`src/rtl/cdb_result_buffer_pkg.sv`:
```
// Shared CDB packet type and constants for the result buffer and the CDB scheduler.
// ROB entry 0 is reserved to mean "no packet" on the CDB.
package cdb_result_buffer_pkg;

  localparam logic [3:0] NULL_ROB_ENTRY = 4'b0;

  typedef struct packed {
    logic [3:0]  dest_ROB_entry;
    logic [31:0] result;
    logic        branch_result;
    logic        from_commit;
  } CDB_packet_t;

endpackage

```
`src/rtl/cdb_fifo_ctrl.sv`:
```
// Circular-buffer bookkeeping: head/tail pointers, occupancy, full/empty and flush.
// Storage lives in the parent so this block can be reused for other queues.
module cdb_fifo_ctrl #(
  parameter int DEPTH = 2,
  localparam int PW = $clog2(DEPTH),
  localparam int CW = $clog2(DEPTH + 1)
) (
  input  logic          clk,
  input  logic          rst_n,
  input  logic          i_push,
  input  logic          i_pop,
  input  logic          i_flush,
  output logic          o_push_ok,
  output logic          o_pop_ok,
  output logic [PW-1:0] o_head,
  output logic [PW-1:0] o_tail,
  output logic [CW-1:0] o_count,
  output logic          o_full,
  output logic          o_empty
);

  logic [PW-1:0] r_head;
  logic [PW-1:0] r_tail;
  logic [CW-1:0] r_count;
  logic          w_full;
  logic          w_empty;
  logic          w_push_ok;
  logic          w_pop_ok;

  // Full blocks a push even if a pop happens in the same cycle: no yummi->ready path.
  always_comb begin
    w_full    = (r_count == CW'(DEPTH));
    w_empty   = (r_count == '0);
    w_push_ok = i_push && !w_full && !i_flush;
    w_pop_ok  = i_pop && !w_empty && !i_flush;
  end

  always_ff @(posedge clk or negedge rst_n) begin
    if (!rst_n) begin
      r_head  <= '0;
      r_tail  <= '0;
      r_count <= '0;
    end else if (i_flush) begin
      r_head  <= '0;
      r_tail  <= '0;
      r_count <= '0;
    end else begin
      if (w_push_ok) r_tail <= r_tail + 1'b1;
      if (w_pop_ok)  r_head <= r_head + 1'b1;
      case ({w_push_ok, w_pop_ok})
        2'b10:   r_count <= r_count + 1'b1;
        2'b01:   r_count <= r_count - 1'b1;
        default: r_count <= r_count;
      endcase
    end
  end

  assign o_push_ok = w_push_ok;
  assign o_pop_ok  = w_pop_ok;
  assign o_head    = r_head;
  assign o_tail    = r_tail;
  assign o_count   = r_count;
  assign o_full    = w_full;
  assign o_empty   = w_empty;

endmodule

```
`src/rtl/cdb_result_buffer.sv`:
```
// Per-unit output queue feeding the CDB scheduler with a valid/yummi handshake.
// Packets addressed to the null ROB entry are accepted and silently dropped.
module cdb_result_buffer
  import cdb_result_buffer_pkg::*;
#(
  parameter int DEPTH = 2
) (
  input  logic                       clk,
  input  logic                       rst_n,
  input  logic                       fu_valid,
  input  CDB_packet_t                fu_packet,
  output logic                       fu_ready,
  output logic                       valid_out,
  output CDB_packet_t                packet_out,
  input  logic                       yummi_in,
  input  logic                       flush,
  output logic [$clog2(DEPTH+1)-1:0] count
);

  localparam int PW = $clog2(DEPTH);
  localparam int CW = $clog2(DEPTH + 1);

  CDB_packet_t   r_mem [DEPTH];
  logic          w_push_req;
  logic          w_push_ok;
  logic          w_pop_ok;
  logic [PW-1:0] w_head;
  logic [PW-1:0] w_tail;
  logic [CW-1:0] w_count;
  logic          w_full;
  logic          w_empty;

  assign w_push_req = fu_valid && (fu_packet.dest_ROB_entry != NULL_ROB_ENTRY);

  cdb_fifo_ctrl #(.DEPTH(DEPTH)) u_ctrl (
    .clk       (clk),
    .rst_n     (rst_n),
    .i_push    (w_push_req),
    .i_pop     (yummi_in),
    .i_flush   (flush),
    .o_push_ok (w_push_ok),
    .o_pop_ok  (w_pop_ok),
    .o_head    (w_head),
    .o_tail    (w_tail),
    .o_count   (w_count),
    .o_full    (w_full),
    .o_empty   (w_empty)
  );

  // Entry contents need no reset; they are only observed when count says they are live.
  always_ff @(posedge clk) begin
    if (w_push_ok) r_mem[w_tail] <= fu_packet;
  end

  always_comb begin
    packet_out = '0;
    if (!w_empty) packet_out = r_mem[w_head];
  end

  assign fu_ready  = !w_full;
  assign valid_out = !w_empty;
  assign count     = w_count;

endmodule

```
`config.mk`:
```
export PLATFORM = asap7
export DESIGN_NAME = cdb_result_buffer
export DESIGN_NICKNAME = d
export VERILOG_FILES = /design/src/rtl/cdb_result_buffer_pkg.sv /design/src/rtl/cdb_fifo_ctrl.sv /design/src/rtl/cdb_result_buffer.sv
export SDC_FILE = /design/constraint.sdc
export NUM_CORES = 1
export LEC_CHECK = 0
export ABC_AREA = 1
export BUFFER_PORTS_ARGS = -buffer_cell BUFx4_ASAP7_75t_R
export CORE_ASPECT_RATIO = 0.5
export CORE_MARGIN = 1.2
export CORE_UTILIZATION = 55
export CORNER = BC
export CTS_BUF_LIST = BUFx2_ASAP7_75t_R
export DETAILED_ROUTE_END_ITERATION = 8
export HOLD_SLACK_MARGIN = 3.0
export PLACE_DENSITY_LB_ADDON = 0.05
export SYNTH_ARGS = -nofsm -noshare
export SYNTH_HDL_FRONTEND = slang
export SYNTH_SLANG_ARGS = --single-unit
```
`constraint.sdc`:
```
# times in ps, capacitances in fF
create_clock -name clk -period 430 [get_ports clk]
set_input_delay 21.5 -clock clk [delete_from_list [all_inputs] [get_ports clk]]
set_output_delay 21.5 -clock clk [all_outputs]
set_load 2 [all_outputs]
```
==> metrics.cfg, run 1 <==
[run_status]
outcome = complete, no violations

[die]
core_um2 = 92.6
start_util = 0.566
dieArea_um2 = 151
rows = 25
dieWidth_um = 16.2
die_y_um = 9.30
pin_count = 85

[grt]
grt_pass1_wl_mm = 1.74
gr-usage-all-layers = 0.0874
grt-ovfl-total = 0
grt_pass1_vias = 3946
grt_max_degree = 77

[drt]
vias = 3937
drt_iter0_drc = 91
wl_per_cell_um = 1.79
wl_mm = 1.05
dr.pass1.iters = 3
post-route-drc-count = 0
via_per_inst = 6.71
drtAntennaViolNets = 0

[place]
dpl.hpwl_um = 688
post_dp_cell_area_um2 = 60.3
port_buffers = 84
place.gp.congestion = 0.544

[logic_synthesis]
synth.distinct_cells = 23
ys_ff_latch = 80
synth_compound_area_frac = 0.313
synth_cells = 376
yosysSeqAreaShare = 0.452
synthXorXnorAreaFrac = 0.00612
synthAdderAreaFrac = 0
synth_comb_area_leader = compound AO/OA/AOI/OAI gates
syn_area_um2 = 52.4
synthSimpleGateAreaFrac = 0.171
avgSynthCellArea_um2 = 0.139
yosys_warnings = 1

[critical_path]
critPathSlowestCell = INVx1
crit_fanout = 38
cp.required_ps = 409
slowest_delay_ps = 80
r2r_start = u_ctrl.o_count[0]
start_kind = flop
crit_arrival_ps = 306
cp_num_buf_inv = 2
timing_worst_setup_path_type = flop to primary output
reg2reg_depth = 7
crit_path_end_kind = primary output
reg2reg_to = r_mem[0][11]
crit_family = buffers and inverters
path_cells = NAND2x1 -> INVx1 -> AO21x1 -> AOI21x1 -> BUFx4
regToRegSetupSlack_ps = 157

[timing]
setup_viol = 0
setup_tns_ps = 0
period_needed_ps = 328
drv_slew = 0
layout_worst_path_cycle_share = 0.762
fin_worst_skew_ps = 4.26
worst_pin_slew_ps = 212
hold_viol = 0
slew_headroom = 0.338
max_freq_mhz = 3050
rsz0062_at_grt = false

[clock_network]
ctsHoldBuffers = 79
clk_latency_ps = 48
cts_buffers = 9
cts_resized = 0
clk_pin_slew_ps = 29
post-cts-setup-buffers = 0
tritoncts = built
cts.sinks = 80
h-tree-depth = 3
cts_root_buf = BUFx2
cts.path.max_buffers = 2

[job]
maxCapViolCount = 0

[worst_hold_path]
hp-class = input pin to flop
min_from = fu_valid
hold-path-endpoint = u_ctrl.o_tail
whs_path_depth = 6

[layout]
antenna_cells = 0
fin_area_um2 = 67.6
fillers = 493
drive_gt1_frac = 0.510
area_growth_pct = 28.9
num-nets-final = 575

[pwr]
cellPowerDensity_nw_per_um2 = 23500
vdd_ir_drop_max_v = 0.00654
p_leak_nw = 38.6

cells in the final DEF, fill, tap and decap left out, types with 2 or more instances in the layout:
master       Yosys  final
BUFx2           18     94
NAND2x1         82     82
DFFHQNx1        76     76
INVx3            1      4
DFFASRHQNx1      4      4
AO21x1          39     39
INVx1            6      6
BUFx3            9      2
INVx2            1      4
NAND2x2          2      2
NOR2x2           2      2
XOR2x2           2      2
OAI21x1          5      5
OA21x2          76     76
AOI21x1         40     40
BUFx4            0     84
NAND3x1          3      2
NOR2x1           3      3
TIEHIx1          1      4
cell usage after synthesis (all sizes together):
master,n,area share
AND2,1,0.0017
AND3,1,0.0017
AND4,1,0.0019
AO21,39,0.065
AOI21,40,0.089
BUF,29,0.050
DFFASRHQN,4,0.029
DFFHQN,76,0.42
INV,8,0.0075
NAND2,84,0.14
NAND3,3,0.0092
NOR2,5,0.011
OA21,76,0.15
OAI21,5,0.011
OR2,1,0.0033
TIEHI,1,0.00083
XOR2,2,0.0061
per-stage QoR:
stage	utilization	hold WS [ps]	instances	total power (W)	setup WS, ps
floorplan	-	4.60	379	0.00121	236
global placement	0.651	20.5	486	0.00143	170
detailed placement	0.651	21.4	486	0.00145	166
CTS	0.726	3.19	581	0.00159	108
global route	0.730	8.81	587	0.00164	91.5
finish	0.730	10.2	587	0.00159	102
worst max-delay path by stage:
| stage | to | depth (start not counted) | slack, ps | startpoint |
|---|---|---|---|---|
| after floorplan | r_mem[1][25] | 9 | 236 | u_ctrl.o_count[0] |
| after global placement | packet_out[19] | 5 | 170 | u_ctrl.o_count[0] |
| after detailed placement | packet_out[20] | 5 | 166 | u_ctrl.o_count[1] |
| after CTS | packet_out[20] | 5 | 108 | u_ctrl.o_count[0] |
| after global routing | packet_out[16] | 5 | 92 | u_ctrl.o_count[1] |
| final | packet_out[15] | 5 | 102 | u_ctrl.o_count[0] |
power breakdown:
| part | leakage [nW] | internal [W] | switching [W] |
|---|---|---|---|
| sequential | 11.3 | 0.000523 | 0.000113 |
| clock | 0.701 | 0.0000359 | 0.000101 |
| combinational | 26.6 | 0.000475 | 0.000338 |
| total | 38.6 | 0.00103 | 0.000552 |
registers in the layout, summed over array words and instances, names as in the netlist:
register and count:
r_mem 76, u_ctrl.o_count 2, u_ctrl.o_head 1, u_ctrl.o_tail 1
tightest hold or removal path, stage by stage:
cell	delay (ps)
BUFx4	16
INVx1	5
NOR2x1	6
NAND2x1	6
OAI21x1	11
OAI21x1	7
cells by family after synthesis:
logic type | after synthesis
AOI/OAI and AO/OA | 160
and+or+nand+nor | 96
DFF | 80
buffers and inverters | 37
xor gates and xnor gates | 2
other | 1
cell type report:
class | count | area [um^2] | share of cell area
Clock buffer | 9 | 0.656 | 0.00970
Tie cell | 4 | 0.175 | 0.00259
Sequential cell | 80 | 23.7 | 0.350
Inverter | 8 | 0.394 | 0.00582
Tap cell | 50 | 1.46 | 0.0216
Multi-Input combinational cell | 258 | 25.8 | 0.382
Timing Repair Buffer | 171 | 14.9 | 0.221
Clock inverter | 7 | 0.481 | 0.00712
routing by layer:
metal	GRT usage	wire (um)	vias to the layer above
M6	0	0	0
M5	0.0258	38	0
M7	0	0	-
M1	-	-	1566
M2	0.187	389	2126
M3	0.174	522	195
M4	0.0372	99	50
Power figures use the tool's default switching activity.
==> run 2: changes to the inputs <==
==> constraint.sdc (replaced) <==
# times in ps, capacitances in fF
create_clock -name clk -period 330 [get_ports clk]
set_input_delay 16.5 -clock clk [delete_from_list [all_inputs] [get_ports clk]]
set_output_delay 16.5 -clock clk [all_outputs]
set_load 2 [all_outputs]
==> metrics.cfg, run 2 (same netlist as run 1, synthesis figures left out) <==
[pwr]
cellPowerDensity_nw_per_um2 = 30200  ; +29%
finalPower_w = 0.00205  ; +29%
vdd_ir_drop_max_v = 0.00565  ; -14%
p_leak_nw = 39.0  ; +1.0%

[worst_hold_path]
hp-class = input pin to flop
whs_path_depth = 6  ; unchanged
min_from = fu_valid
hold-path-endpoint = u_ctrl.o_tail

[job]
maxCapViolCount = 0  ; unchanged

[timing]
layout_worst_path_cycle_share = 0.833
slew_headroom = 0.540  ; +0.201
hold_viol = 0  ; unchanged
setup_slack_ps = 55.0  ; -47.4 ps
setup_tns_ps = 0  ; unchanged
setup_viol = 0  ; unchanged
drv_slew = 0  ; unchanged
max_freq_mhz = 3640
period_needed_ps = 275
worst_pin_slew_ps = 147  ; -64.4 ps
fin_worst_skew_ps = 3.88  ; -0.377 ps
rsz0062_at_grt = false

[drt]
drt_iter0_drc = 82  ; -9.9%
vias = 3980  ; +1.1%
wl_per_cell_um = 1.80  ; +0.51%
via_per_inst = 6.76  ; +0.75%
drtAntennaViolNets = 0  ; unchanged
post-route-drc-count = 0  ; unchanged
wl_mm = 1.06  ; +0.86%
dr.pass1.iters = 2  ; -1

[place]
dp.cells = 489  ; +0.62%
dpl_worst_slack_ps = 110  ; -56.6 ps
place.gp.congestion = 0.531  ; -2.4%
port_buffers = 84  ; unchanged
dpl.hpwl_um = 708  ; +2.8%
post_dp_cell_area_um2 = 60.7  ; +0.63%

[grt]
busiest_layer = M2
gr-usage-all-layers = 0.0877  ; +0.000305
grt_pass1_vias = 3957  ; +0.28%
grt-ovfl-total = 0  ; unchanged
grtUsagem4 = 0.0421  ; +0.00491
grt_max_degree = 77  ; unchanged
use_m3 = 0.175  ; +0.00123
grt_pass1_wl_mm = 1.73  ; -0.35%
use_m2 = 0.182  ; -0.00587

[critical_path]
timing_worst_setup_path_type = flop to primary output
crit_arrival_ps = 259  ; -48 ps
crit_path_end_kind = primary output
cp.required_ps = 314  ; -95 ps
crit_fanout = 38  ; unchanged
r2r_start = u_ctrl.o_count[0]
reg2reg_depth = 7  ; unchanged
start_kind = flop
reg2reg_to = r_mem[1][16]
regToRegSetupSlack_ps = 90  ; -67 ps

[clock_network]
post-cts-setup-buffers = 0  ; unchanged
cts_root_buf = BUFx2
cts.path.max_buffers = 2  ; unchanged
clk_pin_slew_ps = 28  ; -2 ps
tritoncts = built
cts_resized = 0  ; unchanged
clk_latency_ps = 48  ; about the same
cts.sinks = 80  ; unchanged
cts_buffers = 9  ; unchanged
ctsHoldBuffers = 84  ; +6.3%
h-tree-depth = 3  ; unchanged

[layout]
num-nets-final = 577  ; +0.35%
fillers = 473  ; -4.1%
seq_area_um2 = 23.7  ; unchanged
multi_input_area_um2 = 25.8  ; unchanged
layout_common_cells = 94 x BUFx2, 84 x BUFx4, 82 x NAND2x1, 76 x OA21x2, 76 x DFFHQNx1
final_common_cell = BUFx2
regMostFlops = r_mem
antenna_cells = 0  ; unchanged
final_cells = 589  ; +0.34%
largest_register_ff_count = 76  ; unchanged
area_growth_pct = 29.4
fin_area_um2 = 67.9  ; +0.39%
drive_gt1_frac = 0.512  ; +0.00182

[die]
pin_count = 85  ; unchanged
rows = 25  ; unchanged
dieArea_um2 = 151  ; unchanged
die_y_um = 9.30  ; unchanged
start_util = 0.566  ; unchanged
dieWidth_um = 16.2  ; unchanged
core_um2 = 92.6  ; unchanged

[run_status]
outcome = complete, no violations

==> run 2: cell types whose count changed in the layout (fill, tap and decap cells not counted) <==
cell | before | now
BUFx6f | 0 | 2
INVx2 | 4 | 6
INVx3 | 4 | 2
BUFx3 | 2 | 3
INVx4 | 1 | 0
==> run 2: critical path, stage by stage (launching register included) <==
cell and delay [ps]:
DFFASRHQNx1 62, NAND2x1 29, INVx1 9, BUFx3 31, AO21x1 29, AOI21x1 10
BUFx4 23
==> run 2: area by class of cell <==
cell class                      count  area share
Tie cell                            4     0.00258
Clock buffer                       10      0.0107
Timing Repair Buffer              173       0.225
Sequential cell                    80       0.349
Tap cell                           50      0.0215
Clock inverter                      6     0.00537
Multi-Input combinational cell    258       0.380
Inverter                            8     0.00580
==> run 2: where the power goes <==
part / internal [W] / switching [W] / total (W)
registers: 0.000682 / 0.000148 / 0.000830
clock network: 0.0000470 / 0.000128 / 0.000175
logic: 0.000603 / 0.000443 / 0.00105
==> run 2: how the worst max path moves through the flow <==
stage / start / endpoint / slack (ps) / depth (start not counted)
after global placement: u_ctrl.o_count[0] / r_mem[1][17] / 116 / 7
after CTS: u_ctrl.o_count[1] / packet_out[16] / 63 / 6
after detailed placement: u_ctrl.o_count[0] / r_mem[1][21] / 110 / 7
after floorplan: u_ctrl.o_count[0] / r_mem[1][25] / 136 / 9
after global routing: u_ctrl.o_count[1] / packet_out[16] / 49 / 6
final: u_ctrl.o_count[1] / packet_out[16] / 55 / 6
==> run 2: metrics by stage <==
step,hold WS (ps),util
after floorplan,-0.403,-
after global routing,4.18,0.733
after global placement,15.5,0.655
final,5.71,0.733
after detailed placement,16.0,0.655
after CTS,4.40,0.733
==> run 2: metal layers <==
metal	up-vias	part of all wire	wire length, um
M5	0	0.041	43
M2	2148	0.37	393
M1	1570	-	-
M3	206	0.49	516
M6	0	0	0
M7	-	0	0
M4	56	0.10	106
